This run uses the ASAP7 PDK with modified .lib files. The gates' delay, capacitance and power values were changed, so the results differ from those of the original ASAP7. The other PDK files (.lef, .gds, wire RC) are unchanged.

$ cat src/rtl/bimodal_bht_2way_pkg.sv
`default_nettype none
// ============================================================================
//  Module      : bimodal_bht_2way_pkg
//  Description : Shared types, counter constants and PC-to-index helper for
//                the two-way bimodal branch history table.
//  Revision    : 1.0 - initial release
// ============================================================================
package bimodal_bht_2way_pkg;

    typedef logic [1:0] cnt2_t;

    localparam cnt2_t SNT = 2'd0;
    localparam cnt2_t WNT = 2'd1;
    localparam cnt2_t WT  = 2'd2;
    localparam cnt2_t ST  = 2'd3;

    // Word-aligned PC bits select the counter; upper bits alias by design.
    function automatic logic [63:0] bht_index(input logic [63:0] pc,
                                              input int unsigned idx_w);
        return (pc >> 2) & ((64'd1 << idx_w) - 64'd1);
    endfunction

endpackage
`default_nettype wire

$ cat src/rtl/sat_cnt2_update.sv
`default_nettype none
// ============================================================================
//  Module      : sat_cnt2_update
//  Description : Combinational next state of one 2-bit saturating counter.
//  Revision    : 1.0 - initial release
// ============================================================================
module sat_cnt2_update
    import bimodal_bht_2way_pkg::*;
(
    input  cnt2_t cnt,
    input  logic  taken,
    input  logic  valid,
    output cnt2_t cnt_next
);

    always_comb begin
        cnt_next = cnt;
        if (valid) begin
            if (taken) begin
                if (cnt != ST) cnt_next = cnt + 2'd1;
            end else begin
                if (cnt != SNT) cnt_next = cnt - 2'd1;
            end
        end
    end

endmodule
`default_nettype wire

$ cat src/rtl/bimodal_bht_2way.sv
`default_nettype none
// ============================================================================
//  Module      : bimodal_bht_2way
//  Description : Two-way bimodal predictor: zero-latency dual lookup at fetch,
//                dual saturating-counter training at retirement.
//  Revision    : 1.0 - initial release
// ============================================================================
module bimodal_bht_2way
    import bimodal_bht_2way_pkg::*;
#(
    parameter int    BHT_ENTRIES = 64,
    parameter int    IDX_W       = 6,
    parameter cnt2_t CNT_RESET   = WNT
) (
    input  logic        clock,
    input  logic        reset,
    input  logic [63:0] if_inst1_pc,
    input  logic [63:0] if_inst2_pc,
    input  logic        if_inst1_valid,
    input  logic        if_inst2_valid,
    input  logic        rt_br1_valid,
    input  logic [63:0] rt_br1_pc,
    input  logic        rt_br1_taken,
    input  logic        rt_br2_valid,
    input  logic [63:0] rt_br2_pc,
    input  logic        rt_br2_taken,
    output logic        inst1_pred_taken,
    output logic        inst2_pred_taken,
    output logic [1:0]  inst1_pred_cnt,
    output logic [1:0]  inst2_pred_cnt
);

    logic [IDX_W-1:0] w_lk1_idx;
    logic [IDX_W-1:0] w_lk2_idx;
    logic [IDX_W-1:0] w_rt1_idx;
    logic [IDX_W-1:0] w_rt2_idx;
    cnt2_t            w_table [BHT_ENTRIES];
    cnt2_t            w_rd1;
    cnt2_t            w_rd2;

    assign w_lk1_idx = IDX_W'(bht_index(if_inst1_pc, IDX_W));
    assign w_lk2_idx = IDX_W'(bht_index(if_inst2_pc, IDX_W));
    assign w_rt1_idx = IDX_W'(bht_index(rt_br1_pc, IDX_W));
    assign w_rt2_idx = IDX_W'(bht_index(rt_br2_pc, IDX_W));

    generate
        for (genvar gi = 0; gi < BHT_ENTRIES; gi++) begin : g_entry
            localparam logic [IDX_W-1:0] c_idx = IDX_W'(gi);

            cnt2_t r_cnt;
            cnt2_t w_step1;
            cnt2_t w_step2;
            logic  w_hit1;
            logic  w_hit2;

            assign w_hit1 = rt_br1_valid && (w_rt1_idx == c_idx);
            assign w_hit2 = rt_br2_valid && (w_rt2_idx == c_idx);

            // Older branch trains first; the younger one sees its result.
            sat_cnt2_update u_step1 (
                .cnt      (r_cnt),
                .taken    (rt_br1_taken),
                .valid    (w_hit1),
                .cnt_next (w_step1)
            );

            sat_cnt2_update u_step2 (
                .cnt      (w_step1),
                .taken    (rt_br2_taken),
                .valid    (w_hit2),
                .cnt_next (w_step2)
            );

            always_ff @(posedge clock or posedge reset) begin
                if (reset) r_cnt <= CNT_RESET;
                else       r_cnt <= w_step2;
            end

            assign w_table[gi] = r_cnt;
        end
    endgenerate

    assign w_rd1 = w_table[w_lk1_idx];
    assign w_rd2 = w_table[w_lk2_idx];

    assign inst1_pred_cnt   = reset ? CNT_RESET : w_rd1;
    assign inst2_pred_cnt   = reset ? CNT_RESET : w_rd2;
    assign inst1_pred_taken = ~reset & if_inst1_valid & w_rd1[1];
    assign inst2_pred_taken = ~reset & if_inst2_valid & w_rd2[1];

endmodule
`default_nettype wire

$ cat config.mk
export PLATFORM = asap7
export DESIGN_NAME = bimodal_bht_2way
export DESIGN_NICKNAME = d
export VERILOG_FILES = /design/src/rtl/bimodal_bht_2way_pkg.sv /design/src/rtl/sat_cnt2_update.sv /design/src/rtl/bimodal_bht_2way.sv
export SDC_FILE = /design/constraint.sdc
export NUM_CORES = 1
export LEC_CHECK = 0
export ABC_CLOCK_PERIOD_IN_PS = 400
export BC_NLDM_LIB_FILES = /design/modified/asap7sc7p5t_AO_RVT_FF_nldm_211120.lib /design/modified/asap7sc7p5t_INVBUF_RVT_FF_nldm_220122.lib /design/modified/asap7sc7p5t_OA_RVT_FF_nldm_211120.lib /design/modified/asap7sc7p5t_SIMPLE_RVT_FF_nldm_211120.lib /design/modified/asap7sc7p5t_SEQ_RVT_FF_nldm_220123.lib
export BUFFER_PORTS_ARGS = -buffer_cell BUFx2_ASAP7_75t_R
export CAP_MARGIN = 20
export CELL_PAD_IN_SITES_DETAIL_PLACEMENT = 0
export CELL_PAD_IN_SITES_GLOBAL_PLACEMENT = 1
export CORE_AREA = 1 1 27.6 27.8
export CORNER = BC
export CTS_BUF_LIST = BUFx4_ASAP7_75t_R
export DETAILED_ROUTE_END_ITERATION = 7
export DIE_AREA = 0 0 28.6 28.8
export PLACE_DENSITY_LB_ADDON = 0.1
export SETUP_SLACK_MARGIN = 40.0
export SLEW_MARGIN = 20
export SYNTH_ARGS = -nofsm -noshare
export SYNTH_HDL_FRONTEND = slang
export SYNTH_SLANG_ARGS = --single-unit
export TNS_END_PERCENT = 20
$ cat constraint.sdc
# times in ps, capacitances in fF
create_clock -name clock -period 400 [get_ports clock]
set_input_delay 80 -clock clock [delete_from_list [all_inputs] [get_ports clock]]
set_output_delay 80 -clock clock [all_outputs]
set_load 5 [all_outputs]
$ cat asap7_excerpts/config.mk
# Excerpt of asap7/config.mk
# A value set with ?= is a default, which the design's own settings replace.
export DONT_USE_CELLS          = *x1p*_ASAP7* *xp*_ASAP7*
export DONT_USE_CELLS          += SDF* ICG*
export MIN_ROUTING_LAYER       ?= M2
export MIN_CLK_ROUTING_LAYER   ?= M4
export MAX_ROUTING_LAYER       ?= M7
$ cat asap7_excerpts/tech.lef
# Excerpt of asap7/lef/asap7_tech_1x_201209.lef
LAYER M1
  TYPE ROUTING ;
  DIRECTION VERTICAL ;
  PITCH 0.036 ;
  WIDTH 0.018 ;
END M1
LAYER M2
  TYPE ROUTING ;
  DIRECTION HORIZONTAL ;
  WIDTH 0.018 ;
  PITCH 0.045 0.036 ;
END M2
LAYER M3
  TYPE ROUTING ;
  DIRECTION VERTICAL ;
  PITCH 0.036 ;
  WIDTH 0.018 ;
END M3
LAYER M4
  TYPE ROUTING ;
  DIRECTION HORIZONTAL ;
  PITCH 0.048 ;
  WIDTH 0.024 ;
END M4
LAYER M5
  TYPE ROUTING ;
  DIRECTION VERTICAL ;
  PITCH 0.048 ;
  WIDTH 0.024 ;
END M5
LAYER M6
  TYPE ROUTING ;
  DIRECTION HORIZONTAL ;
  PITCH 0.064 ;
  WIDTH 0.032 ;
END M6
LAYER M7
  TYPE ROUTING ;
  DIRECTION VERTICAL ;
  PITCH 0.064 ;
  WIDTH 0.032 ;
  TYPE ROUTING ;
  DIRECTION VERTICAL ;
END M7
# Excerpt of asap7/lef/asap7sc7p5t_28_R_1x_220121a.lef
SITE asap7sc7p5t
  CLASS CORE ;
  SIZE 0.054 BY 0.270 ;
END asap7sc7p5t
$ cat asap7_excerpts/setRC.tcl
# Excerpt of asap7/setRC.tcl
# kohm/um and fF/um, for estimates until the routed wires are extracted.
set_layer_rc -layer M2 -resistance 4.62311E-02 -capacitance 1.84542E-01
set_layer_rc -layer M3 -resistance 3.63251E-02 -capacitance 1.53955E-01
set_layer_rc -layer M4 -resistance 2.03083E-02 -capacitance 1.89434E-01
set_layer_rc -layer M5 -resistance 1.93005E-02 -capacitance 1.71593E-01
set_layer_rc -layer M6 -resistance 1.18619E-02 -capacitance 1.76146E-01
set_layer_rc -layer M7 -resistance 1.25311E-02 -capacitance 1.47030E-01
set_wire_rc -signal -resistance 3.23151E-02 -capacitance 1.73323E-01
set_wire_rc -clock -resistance 5.13971E-02 -capacitance 1.44549E-01
$ cat asap7_excerpts/modified/cells.lib
/* Modified .lib (not the original ASAP7 values) */
/* Excerpt of the modified library that the flow read. It holds, for a selection of cell families,
   the type with the most total area after synthesis of run 1. It also covers part of the worst
   setup path after layout of run 1. Some of that path's arcs have their delay table, with only the
   index points near the path's slews and loads. Of an arc's conditions, only those that set its
   delay on the path are kept. Further tables are examples, with their first few index points only.
   All files have the units and conditions of the first. Everything else is left out. */
/* /design/modified/asap7sc7p5t_AO_RVT_FF_nldm_211120.lib (modified) */
library (asap7sc7p5t_AO_RVT_FF_nldm_211120) {
  delay_model : table_lookup;
  capacitive_load_unit (1,ff);
  leakage_power_unit : "1pW";
  time_unit : "1ps";
  voltage_unit : "1V";
  nom_voltage : 0.77;
  lu_table_template (delay_template_7x7_x1) {
    variable_1 : input_net_transition;
    variable_2 : total_output_net_capacitance;
  }
  power_lut_template (power_template_7x7_x1) {
    variable_1 : input_transition_time;
    variable_2 : total_output_net_capacitance;
  }
  cell (AO21x1_ASAP7_75t_R) {
    area : 0.08748;
    leakage_power () {
      value : 181.253;
    }
    pin (Y) {
      direction : output;
      function : "(A1 * A2) + (B)";
      timing () {
        related_pin : "B";
        timing_sense : positive_unate;
        timing_type : combinational;
        when : "(!A1 * A2)";
        cell_fall (delay_template_7x7_x1) {
          index_1 ("5, 10, 20");
          index_2 ("2.88, 5.76");
          values ( \
            "18.4459, 24.5339", \
            "19.4186, 25.5159", \
            "21.2957, 27.3959" \
          );
        }
      }
      internal_power () {
        related_pin : "B";
        when : "(!A1 * !A2)";
        rise_power (power_template_7x7_x1) {
          index_1 ("5, 10");
          index_2 ("0.72, 1.44");
          values ( \
            "0.139511, 0.146074", \
            "0.132812, 0.138212" \
          );
        }
      }
    }
    pin (A1) {
      direction : input;
      capacitance : 0.570407;
    }
    pin (A2) {
      direction : input;
      capacitance : 0.583439;
    }
    pin (B) {
      direction : input;
      capacitance : 0.583706;
    }
  }
  cell (AO33x2_ASAP7_75t_R) {
    area : 0.1458;
    pin (Y) {
      direction : output;
      function : "(A1 * A2 * A3) + (B1 * B2 * B3)";
      timing () {
        related_pin : "B2";
        timing_sense : positive_unate;
        timing_type : combinational;
        when : "(A1 * A2 * !A3 * B1 * B3)";
        cell_fall (delay_template_7x7_x1) {
          index_1 ("5, 10");
          index_2 ("1.44, 2.88, 5.76");
          values ( \
            "24.8925, 27.5194, 31.6934", \
            "26.1826, 28.8196, 33.0252" \
          );
        }
      }
    }
    pin (A1) {
      direction : input;
      capacitance : 0.502184;
    }
    pin (A2) {
      direction : input;
      capacitance : 0.442952;
    }
    pin (A3) {
      direction : input;
      capacitance : 0.473696;
    }
    pin (B1) {
      direction : input;
      capacitance : 0.533012;
    }
    pin (B2) {
      direction : input;
      capacitance : 0.479405;
    }
    pin (B3) {
      direction : input;
      capacitance : 0.499076;
    }
  }
}
/* /design/modified/asap7sc7p5t_INVBUF_RVT_FF_nldm_220122.lib (modified) */
library (asap7sc7p5t_INVBUF_RVT_FF_nldm_211120) {
  lu_table_template (delay_template_7x7_x1) {
    variable_1 : input_net_transition;
    variable_2 : total_output_net_capacitance;
  }
  cell (BUFx2_ASAP7_75t_R) {
    area : 0.0729;
    leakage_power () {
      value : 150.473;
    }
    pin (Y) {
      direction : output;
      function : "A";
      timing () {
        related_pin : "A";
        timing_sense : positive_unate;
        timing_type : combinational;
        cell_fall (delay_template_7x7_x1) {
          index_1 ("5, 10");
          index_2 ("2.88, 5.76");
          values ( \
            "9.67541, 12.041", \
            "10.692, 13.0394" \
          );
        }
      }
    }
    pin (A) {
      direction : input;
      capacitance : 0.628976;
    }
  }
  cell (INVx1_ASAP7_75t_R) {
    area : 0.04374;
    leakage_power () {
      value : 50.2289;
    }
    pin (Y) {
      direction : output;
      function : "!A";
      timing () {
        related_pin : "A";
        timing_sense : negative_unate;
        timing_type : combinational;
        cell_rise (delay_template_7x7_x1) {
          index_1 ("5, 10, 20");
          index_2 ("0.72, 1.44");
          values ( \
            "2.77995, 3.83699", \
            "3.57106, 4.7371", \
            "4.69062, 6.23948" \
          );
        }
      }
    }
    pin (A) {
      direction : input;
      capacitance : 0.629019;
    }
  }
}
/* /design/modified/asap7sc7p5t_OA_RVT_FF_nldm_211120.lib (modified) */
library (asap7sc7p5t_OA_RVT_FF_nldm_211120) {
  lu_table_template (delay_template_7x7_x1) {
    variable_1 : input_net_transition;
    variable_2 : total_output_net_capacitance;
  }
  cell (OA21x2_ASAP7_75t_R) {
    area : 0.10206;
    leakage_power () {
      value : 157.463;
    }
    pin (Y) {
      direction : output;
      function : "(A1 * B) + (A2 * B)";
      timing () {
        related_pin : "A1";
        timing_sense : positive_unate;
        timing_type : combinational;
        cell_fall (delay_template_7x7_x1) {
          index_1 ("5, 10");
          index_2 ("1.44, 2.88");
          values ( \
            "14.2706, 16.3585", \
            "15.1667, 17.2503" \
          );
        }
      }
    }
    pin (A1) {
      direction : input;
      capacitance : 0.457584;
    }
    pin (A2) {
      direction : input;
      capacitance : 0.479883;
    }
    pin (B) {
      direction : input;
      capacitance : 0.470878;
    }
  }
}
/* /design/modified/asap7sc7p5t_SIMPLE_RVT_FF_nldm_211120.lib (modified) */
library (asap7sc7p5t_SIMPLE_RVT_FF_nldm_250407) {
  lu_table_template (delay_template_7x7) {
    variable_1 : input_net_transition;
    variable_2 : total_output_net_capacitance;
  }
  power_lut_template (power_template_7x7) {
    variable_1 : input_transition_time;
    variable_2 : total_output_net_capacitance;
  }
  cell (AND2x2_ASAP7_75t_R) {
    area : 0.08748;
    cell_leakage_power : 137.084;
    leakage_power () {
      value : 137.084;
    }
    pin (Y) {
      direction : output;
      function : "(A * B)";
      timing () {
        related_pin : "B";
        timing_sense : positive_unate;
        timing_type : combinational;
        cell_fall (delay_template_7x7) {
          index_1 ("10, 20");
          index_2 ("1.44, 2.88");
          values ( \
            "13.8586, 15.8553", \
            "16.7049, 18.688" \
          );
        }
      }
    }
    pin (A) {
      direction : input;
      capacitance : 0.458077;
    }
    pin (B) {
      direction : input;
      capacitance : 0.467379;
    }
  }
  cell (MAJx2_ASAP7_75t_R) {
    area : 0.13122;
    cell_leakage_power : 289.919;
    leakage_power () {
      value : 289.919;
    }
    pin (Y) {
      direction : output;
      function : "(A * B) + (A * C) + (B * C)";
      timing () {
        related_pin : "A";
        timing_sense : positive_unate;
        timing_type : combinational;
        cell_rise (delay_template_7x7) {
          index_1 ("5, 10, 20");
          index_2 ("1.44, 2.88");
          values ( \
            "11.5546, 13.3423", \
            "12.5588, 14.3437", \
            "14.5453, 16.3249" \
          );
        }
      }
    }
    pin (A) {
      direction : input;
      capacitance : 0.726098;
    }
    pin (B) {
      direction : input;
      capacitance : 1.37577;
    }
    pin (C) {
      direction : input;
      capacitance : 1.18477;
    }
  }
  cell (NAND2x1_ASAP7_75t_R) {
    area : 0.08748;
    cell_leakage_power : 144.585;
    leakage_power () {
      value : 144.585;
    }
    pin (Y) {
      direction : output;
      function : "(!A) + (!B)";
      timing () {
        related_pin : "B";
        timing_sense : negative_unate;
        timing_type : combinational;
        cell_fall (delay_template_7x7) {
          index_1 ("40, 80, 160");
          index_2 ("0.72, 1.44");
          values ( \
            "8.38288, 11.4184", \
            "9.75793, 13.6796", \
            "10.494, 15.775" \
          );
        }
      }
      internal_power () {
        related_pin : "B";
        rise_power (power_template_7x7) {
          index_1 ("5, 10");
          index_2 ("0.72, 1.44");
          values ( \
            "0.282301, 0.308647", \
            "0.257475, 0.280333" \
          );
        }
      }
    }
    pin (A) {
      direction : input;
      capacitance : 0.841604;
    }
    pin (B) {
      direction : input;
      capacitance : 0.842829;
    }
  }
  cell (NOR2x1_ASAP7_75t_R) {
    area : 0.08748;
    cell_leakage_power : 87.6172;
    leakage_power () {
      value : 87.6172;
    }
    pin (Y) {
      direction : output;
      function : "(!A * !B)";
      timing () {
        related_pin : "A";
        timing_sense : negative_unate;
        timing_type : combinational;
        cell_rise (delay_template_7x7) {
          index_1 ("5, 10, 20");
          index_2 ("0.72, 1.44");
          values ( \
            "6.52121, 8.33682", \
            "7.69256, 9.56612", \
            "9.20163, 11.4354" \
          );
        }
      }
    }
    pin (A) {
      direction : input;
      capacitance : 1.14391;
    }
    pin (B) {
      direction : input;
      capacitance : 1.1594;
    }
  }
  cell (OR3x1_ASAP7_75t_R) {
    area : 0.08748;
    cell_leakage_power : 87.368;
    leakage_power () {
      value : 87.368;
    }
    pin (Y) {
      direction : output;
      function : "(A) + (B) + (C)";
    }
    pin (A) {
      direction : input;
      capacitance : 0.529493;
    }
    pin (B) {
      direction : input;
      capacitance : 0.496681;
    }
    pin (C) {
      direction : input;
      capacitance : 0.523477;
    }
  }
  cell (OR4x1_ASAP7_75t_R) {
    area : 0.10206;
    pin (Y) {
      direction : output;
      function : "(A) + (B) + (C) + (D)";
      timing () {
        related_pin : "B";
        timing_sense : positive_unate;
        timing_type : combinational;
        cell_fall (delay_template_7x7) {
          index_1 ("5, 10");
          index_2 ("0.72, 1.44");
          values ( \
            "13.7677, 15.4399", \
            "14.3178, 15.9856" \
          );
        }
      }
    }
    pin (A) {
      direction : input;
      capacitance : 0.532113;
    }
    pin (B) {
      direction : input;
      capacitance : 0.497052;
    }
    pin (C) {
      direction : input;
      capacitance : 0.495991;
    }
    pin (D) {
      direction : input;
      capacitance : 0.510659;
    }
  }
  cell (TIEHIx1_ASAP7_75t_R) {
    area : 0.04374;
    cell_leakage_power : 1.27132;
    leakage_power () {
      value : 1.27132;
    }
    pin (H) {
      direction : output;
      function : "1";
    }
  }
  cell (XNOR2x2_ASAP7_75t_R) {
    area : 0.16038;
    cell_leakage_power : 253.159;
    leakage_power () {
      value : 253.159;
    }
    pin (Y) {
      direction : output;
      function : "(A * B) + (!A * !B)";
      timing () {
        related_pin : "A";
        timing_sense : non_unate;
        timing_type : combinational;
        cell_rise (delay_template_7x7) {
          index_1 ("5, 10");
          index_2 ("1.44, 2.88, 5.76");
          values ( \
            "16.5882, 18.4022, 21.6588", \
            "17.5126, 19.3308, 22.5842" \
          );
        }
      }
    }
    pin (A) {
      direction : input;
      capacitance : 0.833325;
    }
    pin (B) {
      direction : input;
      capacitance : 0.781042;
    }
  }
}
/* /design/modified/asap7sc7p5t_SEQ_RVT_FF_nldm_220123.lib (modified) */
library (asap7sc7p5t_SEQ_RVT_FF_nldm_220123) {
  lu_table_template (delay_template_7x7) {
    variable_1 : input_net_transition;
    variable_2 : total_output_net_capacitance;
  }
  power_lut_template (passive_power_template_7x1) {
    variable_1 : input_transition_time;
  }
  cell (DFFASRHQNx1_ASAP7_75t_R) {
    area : 0.37908;
    leakage_power () {
      value : 211.645;
    }
    pin (QN) {
      direction : output;
      function : "IQN";
      timing () {
        related_pin : "CLK";
        timing_sense : non_unate;
        timing_type : rising_edge;
        cell_rise (delay_template_7x7) {
          index_1 ("5, 10, 20");
          index_2 ("0.72, 1.44, 2.88");
          values ( \
            "26.969, 29.5473, 33.8029", \
            "28.0751, 30.6607, 34.9184", \
            "30.0518, 32.6377, 36.895" \
          );
        }
      }
    }
    pin (CLK) {
      direction : input;
      capacitance : 0.382396;
      internal_power () {
        when : "(!D * !RESETN * !SETN * !QN)";
        rise_power (passive_power_template_7x1) {
          index_1 ("5, 10, 20");
          values ( \
            "0.34119, 0.336253, 0.331471" \
          );
        }
      }
    }
    pin (D) {
      direction : input;
      capacitance : 0.473806;
    }
    pin (RESETN) {
      direction : input;
      capacitance : 0.610211;
    }
    pin (SETN) {
      direction : input;
      capacitance : 0.88499;
    }
    ff (IQN,IQNN) {
      clear : "!SETN";
      clocked_on : "CLK";
      next_state : "!D";
      preset : "!RESETN";
    }
  }
}
# results with the modified .lib
# The excerpt's cells in the synthesized netlist of run 1
[synth_cells_by_type]
columns = ["cell_type", "n", "total_area_um2"]
rows = [
  ["DFFASRHQNx1", 128, 48.522],
  ["NAND2x1", 309, 27.031],
  ["AO21x1", 243, 21.258],
  ["OA21x2", 197, 20.106],
  ["OR3x1", 150, 13.122],
  ["BUFx2", 137, 9.987],
  ["NOR2x1", 97, 8.486],
  ["INVx1", 178, 7.786],
  ["AND2x2", 87, 7.611],
  ["OR4x1", 48, 4.899],
  ["MAJx2", 4, 0.525],
  ["XNOR2x2", 2, 0.321],
  ["AO33x2", 1, 0.146],
  ["TIEHIx1", 1, 0.044],
  ["types not in the excerpt (34)", 581, 67.855],
  ["all cells", 2163, 237.698],
]

# Slew, load and delay along the final worst setup path of run 1
# With extracted wires. A load is pins plus wire; the timer also models wire resistance, so a delay can differ from the table's value at that load.
[layout_launch]
path_kind = "input to output"
input_arrival_ps = 80.0
[layout_arcs]
columns = ["cell_type", "arc", "edges", "input_wire_delay_ps", "input_transition_ps", "fanout", "output_load_fF", "arc_delay_ps", "t_out_ps"]
rows = [
  ["BUFx2", "A -> Y", "rise -> rise", 0.1, 0.2, 19, 17.86, 16.5, 96.6],
  ["BUFx6f", "A -> Y", "rise -> rise", 6.0, 42.5, 25, 22.96, 13.3, 115.9],
  ["NAND2x1", "B -> Y", "rise -> fall", 16.9, 54.2, 1, 0.47, 7.7, 140.4],
  ["OA211x2", "C -> Y", "fall -> fall", 0.0, 11.5, 1, 0.79, 23.4, 163.9],
  ["OA21x2", "A1 -> Y", "fall -> fall", 0.1, 7.9, 1, 0.90, 14.0, 178.0],
  ["OR4x1", "B -> Y", "fall -> fall", 0.1, 5.6, 1, 1.38, 15.3, 193.4],
  ["AO33x2", "B2 -> Y", "fall -> fall", 0.3, 8.0, 1, 1.00, 24.8, 218.5],
  ["AO21x1", "B -> Y", "fall -> fall", 0.1, 8.7, 2, 2.99, 19.0, 237.6],
  ["AND2x2", "B -> Y", "fall -> fall", 1.0, 16.8, 1, 0.67, 14.7, 253.3],
  ["BUFx2", "A -> Y", "fall -> fall", 0.0, 6.6, 1, 5.14, 11.6, 264.9],
]
[layout_capture]
arrival_time_ps = 265.3
required_ps = 320.0
setup_slack_ps = 54.7

# results with the modified .lib
==> flow_metrics.env, run 1 <==
export IMPL_tritoncts="built"
export IMPL_largest_register="g_entry.r_cnt"
export IMPL_synthCells=2163
export IMPL_synth_top_area_share_pct=20.4
export IMPL_io_buffers=37
export IMPL_synth_main_ff_cell="DFFASRHQNx1"
export IMPL_cts_resized=0
export IMPL_start_kind="input port"
export IMPL_start_util_pct=33.8
export IMPL_drive_above_1_share_pct=27.7
export IMPL_final_cells=2477
export IMPL_maxSlewHeadroom_pct=41.4
export IMPL_cpPeakStageDelay_ps=25
export IMPL_maxCapViolCount=0
export IMPL_dr_total_vias=21142
export IMPL_post_route_period_util_pct=86.3
export IMPL_fin_skew_ps=2.33
export IMPL_crit_top_cell="BUFx2"
export IMPL_synth_commonest_cells="NAND2x1 (309), AO21x1 (243), OA21x2 (197)"
export IMPL_dp_final_hpwl_mm=5.35
export IMPL_p_leak_nw=247
export IMPL_peakVddDrop_mv=2.28
export IMPL_synthToLayoutAreaGrowth_pct=3.69
export IMPL_ant_nets=0
export IMPL_yosysWarnings=1
export IMPL_critPathKind="in -> out"
export IMPL_synthTopCellsByArea="DFFASRHQNx1 (20%), NAND2x1 (11%), AO21x1 (8.9%)"
export IMPL_synth_avg_cell_area_um2=0.110
export IMPL_die_area_um2=824
export IMPL_grt_ovfl_total=0
export IMPL_wl_mm=7.62
export IMPL_drv_slew=0
export IMPL_nets=2484
export IMPL_drc=0
export IMPL_first_pass_iters=4
export IMPL_insertion_delay_ps=38
export IMPL_wl_per_cell_um=3.08
export IMPL_crit_slowest_cell="AO33x2"
export IMPL_die_h_um=28.8
export IMPL_setup_violations=0
export IMPL_crit_arrival_ps=265
export IMPL_ios=270
export IMPL_path_clk_slew_ps=10
export IMPL_grt_max_degree=100
export IMPL_crit_chain="BUFx2 > BUFx6f > NAND2x1 > OA211x2 > OA21x2 > OR4x1 > AO33x2 > AO21x1 > AND2x2 > BUFx2"
export IMPL_cts_buffers=17
export IMPL_holdWs_ps=41.7
export IMPL_tightest_slew_ps=188
export IMPL_fmax_ghz=2.90
export IMPL_finalSetupTns_ps=0
export IMPL_dr_first_iter_drc_count=534
export IMPL_cts_hold_buf=0
export IMPL_placedCellCount=2447
export IMPL_grt_pass1_vias=17977
export IMPL_required_ps=320
export IMPL_synth_cell_types=48
export IMPL_htreeDepth=4
export IMPL_min_period_ps=345
export IMPL_yosysTopAreaCell="DFFASRHQNx1"
export IMPL_cts_root_buf="BUFx4"
export IMPL_synthArstFlopShare_pct=100
export IMPL_antenna_cells=0
export IMPL_globalRouteTotalUtil_pct=11.0
export IMPL_p_total_w=0.00163
export IMPL_hp_class="reg -> reg"
export IMPL_core_area_um2=703
export IMPL_ys_seq_elements=128
export IMPL_vias_per_cell=8.54
export IMPL_cts_setup_buffers=0
export IMPL_end_kind="output pin"
export IMPL_status="finished, final reports clean"
export IMPL_gp_congestion=0.597
export IMPL_rsz0062_at_grt="false"
export IMPL_p_per_area_nw_per_um2=6610
export IMPL_grt_first_pass_wirelength_mm=11.0
export IMPL_synth_sequential_area_ratio_pct=20.4
export IMPL_synth_most_common_cell="NAND2x1"
export IMPL_fillers=3669
export IMPL_dp_slack_ps=60.5
export IMPL_fin_ws_ps=54.7
export IMPL_largestRegisters="g_entry.r_cnt: 128 flops"
export IMPL_rows=98
export IMPL_clock_sinks=128
export IMPL_hold_viol=0
export IMPL_netlist_area_um2=238
export IMPL_clk_path_buf_depth=2
export IMPL_die_w_um=28.6
export IMPL_path_max_fanout=25
export IMPL_largest_reg_flops=128
[where the power goes]
group	leakage, nW	internal, W	switching (W)	total [W]
clock	3.22	0.000198	0.000176	0.000374
sequential	18.1	0.000496	0.0000705	0.000566
combinational	226	0.000359	0.000328	0.000688
total	247	0.00105	0.000575	0.00163
[worst max-delay path, delay by kind of cell]
kind            cells  cell delay, ps
compound gates      4              81
buf+inv             3              41
simple gates        3              38
[cell usage in the layout (no fill, tap or decap), types with 5 or more instances in the layout]
cell type,count
AO21x1,243
AND3x1,65
NAND2x1,309
OR2x2,33
BUFx4,21
TIEHIx1,128
OA33x2,9
AND2x2,87
AO32x1,35
OA211x2,164
AND4x1,11
OR5x1,13
OR4x1,48
AOI221x1,9
NOR2x1,97
BUFx2,37
BUFx3,27
OA21x2,197
INVx1,180
DFFASRHQNx1,128
AOI21x1,48
OAI22x1,7
AND5x1,5
OAI21x1,110
BUFx6f,6
AO221x1,11
NOR3x1,9
OR3x1,150
[cell type report]
cell class	instances	area [um2]	share of cell area (%)
timing repair buffer	70	5.93	2.41
multi-input combinational	1697	169	68.5
inverter	178	7.80	3.16
sequential	128	48.5	19.7
tap	246	7.17	2.91
clock buffer	21	2.14	0.870
tie	128	5.60	2.27
clock inverter	9	0.525	0.213
[final timing paths]
path                                           startpoint                        endpoint  slack (ps)  depth (start not counted)
max in group asynchronous                           reset  g_entry[60].r_cnt[0]$_DFF_PP1_         250                          3
min in group asynchronous                           reset  g_entry[38].r_cnt[1]$_DFF_PP0_          53                          2
max                                        if_inst2_pc[2]               inst2_pred_cnt[1]          55                         10
min                         g_entry[2].r_cnt[1]$_DFF_PP0_   g_entry[2].r_cnt[1]$_DFF_PP0_          42                          2
max reg2reg                g_entry[23].r_cnt[0]$_DFF_PP1_  g_entry[23].r_cnt[1]$_DFF_PP0_         255                          6
min reg2reg                 g_entry[2].r_cnt[1]$_DFF_PP0_   g_entry[2].r_cnt[1]$_DFF_PP0_          42                          2
[per-layer routing]
layer | up-vias | GRT usage [%] | routed length [um] | part of all wire [%]
M1 | 7735 | - | - | -
M2 | 12261 | 27.5 | 3280 | 43
M3 | 1096 | 22.1 | 3710 | 49
M4 | 50 | 2.23 | 556 | 7.3
M5 | 0 | 1.49 | 76 | 1.0
M6 | 0 | 0 | 0 | 0
M7 | - | 0 | 0 | 0
[logic make-up (layout without fill, tap and decap cells)]
logic type / Yosys count / after routing / synth area share, %
other: 1 / 128 / 0.0184
DFF: 128 / 128 / 20.4
xor gates and xnor gates: 2 / 2 / 0.135
buffers and inverters: 337 / 278 / 8.57
AOI/OAI and AO/OA: 847 / 847 / 38.2
adders and majority gates: 4 / 4 / 0.221
and+or+nand+nor: 844 / 844 / 32.4
[stage by stage]
step                util (%)  cell area (um2)
finish                  35.1              246
global route            35.1              246
CTS                     35.1              246
detailed placement      34.7              244
global placement        34.7              244
floorplan                  -              243
(Power assumes the default switching activity.)
==> run 2, diff against run 1 <==
--- a/config.mk
+++ b/config.mk
@@ -6,4 +6,5 @@
 export NUM_CORES = 1
 export LEC_CHECK = 0
+export ABC_AREA = 0
 export ABC_CLOCK_PERIOD_IN_PS = 400
 export BC_NLDM_LIB_FILES = /design/modified/asap7sc7p5t_AO_RVT_FF_nldm_211120.lib /design/modified/asap7sc7p5t_INVBUF_RVT_FF_nldm_220122.lib /design/modified/asap7sc7p5t_OA_RVT_FF_nldm_211120.lib /design/modified/asap7sc7p5t_SIMPLE_RVT_FF_nldm_211120.lib /design/modified/asap7sc7p5t_SEQ_RVT_FF_nldm_220123.lib
@@ -18,4 +19,5 @@
 export DIE_AREA = 0 0 28.6 28.8
 export PLACE_DENSITY_LB_ADDON = 0.1
+export RECOVER_POWER = 50
 export SETUP_SLACK_MARGIN = 40.0
 export SLEW_MARGIN = 20
==> constraint.sdc (replaced) <==
# times in ps, capacitances in fF
create_clock -name clock -period 400 [get_ports clock]
set_input_delay 100 -clock clock [delete_from_list [all_inputs] [get_ports clock]]
set_output_delay 100 -clock clock [all_outputs]
set_load 5 [all_outputs]
# results with the modified .lib
==> run 2 against run 1 <==
  * Core utilization up 0.24 points
  * Critical path depth down 1
  * Clock power about the same
  * Clock-buffer cell count down 2
  * Sequential share of layout area down 0.14 points
  * Combinational power up 1%
  * Total power up 0.66%
  * Routed wire length up 0.47%
  * Largest cell class unchanged
==> flow_metrics.env, run 2 (synthesized netlist as in run 1, its figures left out) <==
export IMPL_min_period_ps=371
export IMPL_finalSetupTns_ps=0
export IMPL_dp_final_hpwl_mm=5.38
export IMPL_grt_first_pass_wirelength_mm=11.0
export IMPL_path_clk_slew_ps=11
export IMPL_grtUsagem4_pct=2.22
export IMPL_mostFrequentLayoutCells="NAND2x1 (306), AO21x1 (241), OA21x2 (197)"
export IMPL_synthToLayoutAreaGrowth_pct=4.41
export IMPL_ant_nets=0
export IMPL_start_util_pct=33.8
export IMPL_tightest_slew_ps=176
export IMPL_path_max_fanout=46
export IMPL_clock_sinks=128
export IMPL_crit_arrival_ps=271
export IMPL_wl_per_cell_um=3.08
export IMPL_critPathKind="in -> out"
export IMPL_layout_area_seq_um2=48.5
export IMPL_grt_ovfl_total=0
export IMPL_nets=2488
export IMPL_core_area_um2=703
export IMPL_gp_congestion=0.605
export IMPL_antenna_cells=0
export IMPL_largest_register="g_entry.r_cnt"
export IMPL_globalRouteTotalUtil_pct=10.9
export IMPL_io_buffers=37
export IMPL_grtUsagem3_pct=22.4
export IMPL_tritoncts="built"
export IMPL_dp_slack_ps=22.7
export IMPL_worstHoldPathCells=2
export IMPL_maxSlewHeadroom_pct=44.9
export IMPL_rr_worst_depth=6
export IMPL_grtUsagem2_pct=26.9
export IMPL_maxCapViolCount=0
export IMPL_required_ps=300
export IMPL_wl_mm=7.66
export IMPL_fmax_ghz=2.70
export IMPL_cts_root_buf="BUFx4"
export IMPL_drv_slew=0
export IMPL_ios=270
export IMPL_status="finished, final reports clean"
export IMPL_hold_viol=0
export IMPL_die_area_um2=824
export IMPL_rsz0062_at_grt="true"
export IMPL_fillers=3708
export IMPL_hp_class="reg -> reg"
export IMPL_die_h_um=28.8
export IMPL_die_w_um=28.6
export IMPL_start_kind="input port"
export IMPL_drc=0
export IMPL_end_kind="output pin"
export IMPL_dr_total_vias=21253
export IMPL_htreeDepth=4
export IMPL_first_pass_iters=4
export IMPL_peakVddDrop_mv=2.32
export IMPL_p_per_area_nw_per_um2=6600
export IMPL_top_usage_layer="M2"
export IMPL_largest_reg_flops=128
export IMPL_grt_max_degree=100
export IMPL_multiInputGateArea_um2=169
export IMPL_post_route_period_util_pct=92.7
export IMPL_final_common_cell="NAND2x1"
export IMPL_cts_buffers=17
export IMPL_p_leak_nw=251
export IMPL_grt_pass1_vias=18004
export IMPL_dr_first_iter_drc_count=530
export IMPL_vias_per_cell=8.56
export IMPL_setup_violations=0
export IMPL_fin_ws_ps=29.3
export IMPL_fin_skew_ps=2.22
export IMPL_insertion_delay_ps=38
export IMPL_drive_above_1_share_pct=28.3
export IMPL_final_core_util_pct=35.3
export IMPL_clk_path_buf_depth=2
export IMPL_largestRegisters="g_entry.r_cnt: 128 flops"
export IMPL_rows=98
==> run 2: timing repair <==
| action | CTS | global route |
|---|---|---|
| hold buffers | 0 | 0 |
| gates resized for setup | 2 | 36 |
| setup endpoints to repair | 4 | 5 |
| setup buffers | 0 | 4 |
| pin swaps | 0 | 10 |
==> run 2: power breakdown <==
| group | switching (W) | internal, W |
|---|---|---|
| logic | 0.000332 | 0.000365 |
| clock network | 0.000190 | 0.000184 |
| registers | 0.0000724 | 0.000496 |
==> run 2: final timing paths <==
check / start / to / slack (ps)
setup reg to reg: g_entry[43].r_cnt[0]$_DFF_PP1_ / g_entry[43].r_cnt[1]$_DFF_PP0_ / 255
setup / recovery: if_inst1_pc[2] / inst1_pred_taken / 29
max in group asynchronous: reset / g_entry[20].r_cnt[0]$_DFF_PP1_ / 227
hold reg to reg: g_entry[2].r_cnt[1]$_DFF_PP0_ / g_entry[2].r_cnt[1]$_DFF_PP0_ / 42
hold / removal: g_entry[2].r_cnt[1]$_DFF_PP0_ / g_entry[2].r_cnt[1]$_DFF_PP0_ / 42
min in group asynchronous: reset / g_entry[29].r_cnt[1]$_DFF_PP0_ / 105
==> run 2: final cells by class <==
| cell class | instances | share of cell area [%] |
|---|---|---|
| Clock inverter | 13 | 0.329 |
| Multi-Input combinational cell | 1697 | 68.2 |
| Clock buffer | 19 | 0.781 |
| Inverter | 178 | 3.17 |
| Tie cell | 128 | 2.26 |
| Tap cell | 246 | 2.89 |
| Timing Repair Buffer | 74 | 2.85 |
| Sequential cell | 128 | 19.6 |
==> run 2: per-stage QoR <==
stage | instances | hold WS (ps) | total power (W) | cell area [um2]
after floorplan | 2290 | 39.0 | 0.00118 | 243
after global placement | 2447 | 41.0 | 0.00125 | 244
after detailed placement | 2447 | 41.5 | 0.00126 | 244
after CTS | 2479 | 41.6 | 0.00164 | 247
after global routing | 2483 | 43.2 | 0.00169 | 248
final | 2483 | 41.6 | 0.00164 | 248
==> run 2: critical path: stages <==
cell     delay [ps]
BUFx3             9
BUFx12f           9
OA211x2          31
OR3x1            14
AO21x1           16
AND3x1           11
AO32x1           26
AND2x4           16
BUFx2            11
==> run 2: per-layer routing <==
metal  vias to the layer above  routed length, um
M7                           -                  0
M6                           0                  0
M5                           0                 72
M4                          54                540
M3                        1074               3780
M2                       12379               3270
M1                        7746                  -
==> run 3, diff against run 2 <==
- CORE_AREA: 1 1 27.6 27.8 -> 1 1 32 32.2
- DIE_AREA: 0 0 28.6 28.8 -> 0 0 33 33.2
# results with the modified .lib
==> run 3 against run 2 <==
  * Non-clock buffer count increased by 37
  * Setup slack improved by 13 ps
  * First-iteration DRC count is 17% lower
  * Via count increased by 1.5%
  * Register-to-register slack about the same
  * Maximum frequency increased by 3.7%
  * Critical path depth grew 1
  * Worst hold slack better by 0.90 ps
  * Largest cell class unchanged
==> flow_metrics.env, run 3 (synthesized netlist as in run 1, its figures left out) <==
export IMPL_end_kind="output pin"
export IMPL_die_w_um=33
export IMPL_grt_pass1_vias=18192
export IMPL_maxCapViolCount=0
export IMPL_drive_above_1_share_pct=29.2
export IMPL_cts_hold_buf=0
export IMPL_wl_per_cell_um=3.39
export IMPL_whs_endpoint="g_entry[2].r_cnt[1]$_DFF_PP0_"
export IMPL_grt_max_degree=84
export IMPL_htreeDepth=4
export IMPL_grt_first_pass_wirelength_mm=12.0
export IMPL_fin_ws_ps=42.6
export IMPL_grt_ovfl_total=0
export IMPL_path_max_fanout=9
export IMPL_clock_sinks=128
export IMPL_required_ps=300
export IMPL_antenna_cells=0
export IMPL_cpPeakStageDelay_ps=27
export IMPL_critical_path_top_delay_family="compound AO/OA/AOI/OAI gates"
export IMPL_reg2reg_from="g_entry[43].r_cnt[0]$_DFF_PP1_"
export IMPL_path_buf_inv=3
export IMPL_maxSlewHeadroom_pct=35.8
export IMPL_finalInstanceArea_um2=253
export IMPL_insertion_delay_ps=40
export IMPL_largest_register="g_entry.r_cnt"
export IMPL_final_common_cell="NAND2x1"
export IMPL_dp_final_hpwl_mm=6.16
export IMPL_die_h_um=33.2
export IMPL_m3_length_mm=4.11
export IMPL_cts_root_buf="BUFx4"
export IMPL_critPathKind="in -> out"
export IMPL_synthToLayoutAreaGrowth_pct=6.51
export IMPL_path_clk_slew_ps=11
export IMPL_vias_per_cell=8.43
export IMPL_largestRegisters="g_entry.r_cnt: 128 flops"
export IMPL_cts_buffers=17
export IMPL_holdWs_ps=42.5
export IMPL_ant_nets=0
export IMPL_place_area_um2=247
export IMPL_crit_top_cell="AO21x2"
export IMPL_die_area_um2=1100
export IMPL_globalRouteTotalUtil_pct=9.27
export IMPL_r2r_end="g_entry[43].r_cnt[1]$_DFF_PP0_"
export IMPL_post_route_period_util_pct=89.3
export IMPL_dr_total_vias=21575
export IMPL_crit_slowest_cell="AO222x2"
export IMPL_fillers=4632
export IMPL_rows=115
export IMPL_wl_m4_um=583
export IMPL_fmax_ghz=2.80
export IMPL_rsz0062_at_grt="true"
export IMPL_p_per_area_nw_per_um2=6570
export IMPL_first_pass_iters=4
export IMPL_drc=0
export IMPL_min_period_ps=357
export IMPL_hp_class="reg -> reg"
export IMPL_peakVddDrop_mv=1.95
export IMPL_largest_reg_flops=128
export IMPL_fin_skew_ps=3.09
export IMPL_rr_worst_depth=6
export IMPL_gp_congestion=0.577
export IMPL_finalSetupTns_ps=0
export IMPL_mostFrequentLayoutCells="NAND2x1 (309), AO21x1 (241), OA21x2 (197)"
export IMPL_wl_m2_mm=3.91
export IMPL_start_util_pct=24.7
export IMPL_setup_violations=0
export IMPL_status="finished, final reports clean"
export IMPL_hold_viol=0
export IMPL_core_area_um2=961
export IMPL_tightest_slew_ps=206
export IMPL_start_kind="input port"
export IMPL_drv_slew=0
export IMPL_reg2reg_setup_slack_ps=255
export IMPL_ios=270
export IMPL_dr_first_iter_drc_count=439
export IMPL_dp_slack_ps=16.1
export IMPL_io_buffers=37
export IMPL_crit_arrival_ps=257
export IMPL_hp_start="g_entry[2].r_cnt[1]$_DFF_PP0_"
export IMPL_wl_mm=8.68
export IMPL_p_leak_nw=256
export IMPL_tritoncts="built"
export IMPL_nets=2525
export IMPL_p_total_w=0.00166
export IMPL_clk_path_buf_depth=2
export IMPL_crit_chain="BUFx12f > BUFx6f > NOR2x2 > AO21x2 > AO222x2 > OR4x1 > OA211x2 > AO21x2 > AND3x2 > BUFx3"
export IMPL_worstHoldPathCells=2
## run 3: cell types whose count changed in the layout (fill, tap and decap cells not counted), sizes merged
cell / previous run / this run
INV: 191 / 187
BUF: 93 / 130
## run 3: cell type report
cell class	instances	area, um2	area share, %
Timing Repair Buffer	111	11.3	4.47
Tap cell	288	8.40	3.32
Clock inverter	9	0.554	0.219
Multi-Input combinational cell	1697	169	66.8
Inverter	178	7.81	3.09
Clock buffer	19	1.94	0.766
Sequential cell	128	48.5	19.2
Tie cell	128	5.60	2.21
## run 3: what timing repair did
| item | in CTS | in global routing |
|---|---|---|
| setup buffers | 3 | 12 |
| pin swaps | 3 | 22 |
| resized for setup | 13 | 33 |
| gates cloned | 1 | 2 |
| endpoints found under the setup margin | 5 | 5 |
## run 3: metal layers
metal  share of wire (%)  vias to the layer above  track usage, %
M7                     0                        -               0
M6                 0.012                        0               0
M5                  0.84                        2            1.17
M4                   6.7                       52            2.06
M3                    47                     1062            18.0
M2                    45                    12644            23.9
M1                     -                     7815               -
## run 3: worst reg2reg max path: cells and delay by family (launching register included)
family	cells	stage delay, ps
AO/OA/AOI/OAI	4	60
flip-flops	1	44
AND/OR/NAND/NOR	2	31
## run 3: how the worst max path moves through the flow
stage,start,to,depth (start not counted)
2_1_floorplan,reset,inst1_pred_taken,5
3_3_place_gp,if_inst2_pc[3],inst2_pred_cnt[1],8
3_5_place_dp,if_inst2_pc[3],inst2_pred_cnt[1],8
4_1_cts,if_inst1_pc[2],inst1_pred_taken,10
5_1_grt,if_inst2_pc[3],inst2_pred_cnt[0],12
6_report,if_inst2_pc[3],inst2_pred_taken,10
## run 3: metrics by stage
step,std cells,util [%]
4_1_cts,2544,26.1
6_report,2558,26.4
2_1_floorplan,2290,-
3_5_place_dp,2512,25.7
5_1_grt,2558,26.4
3_3_place_gp,2512,25.7
## run 3: power breakdown
group          switching [W]  internal (W)  total (W)  leakage, nW
clock network       0.000184      0.000181   0.000366         3.00
logic               0.000343      0.000384   0.000727          235
registers          0.0000745      0.000496   0.000571         18.1
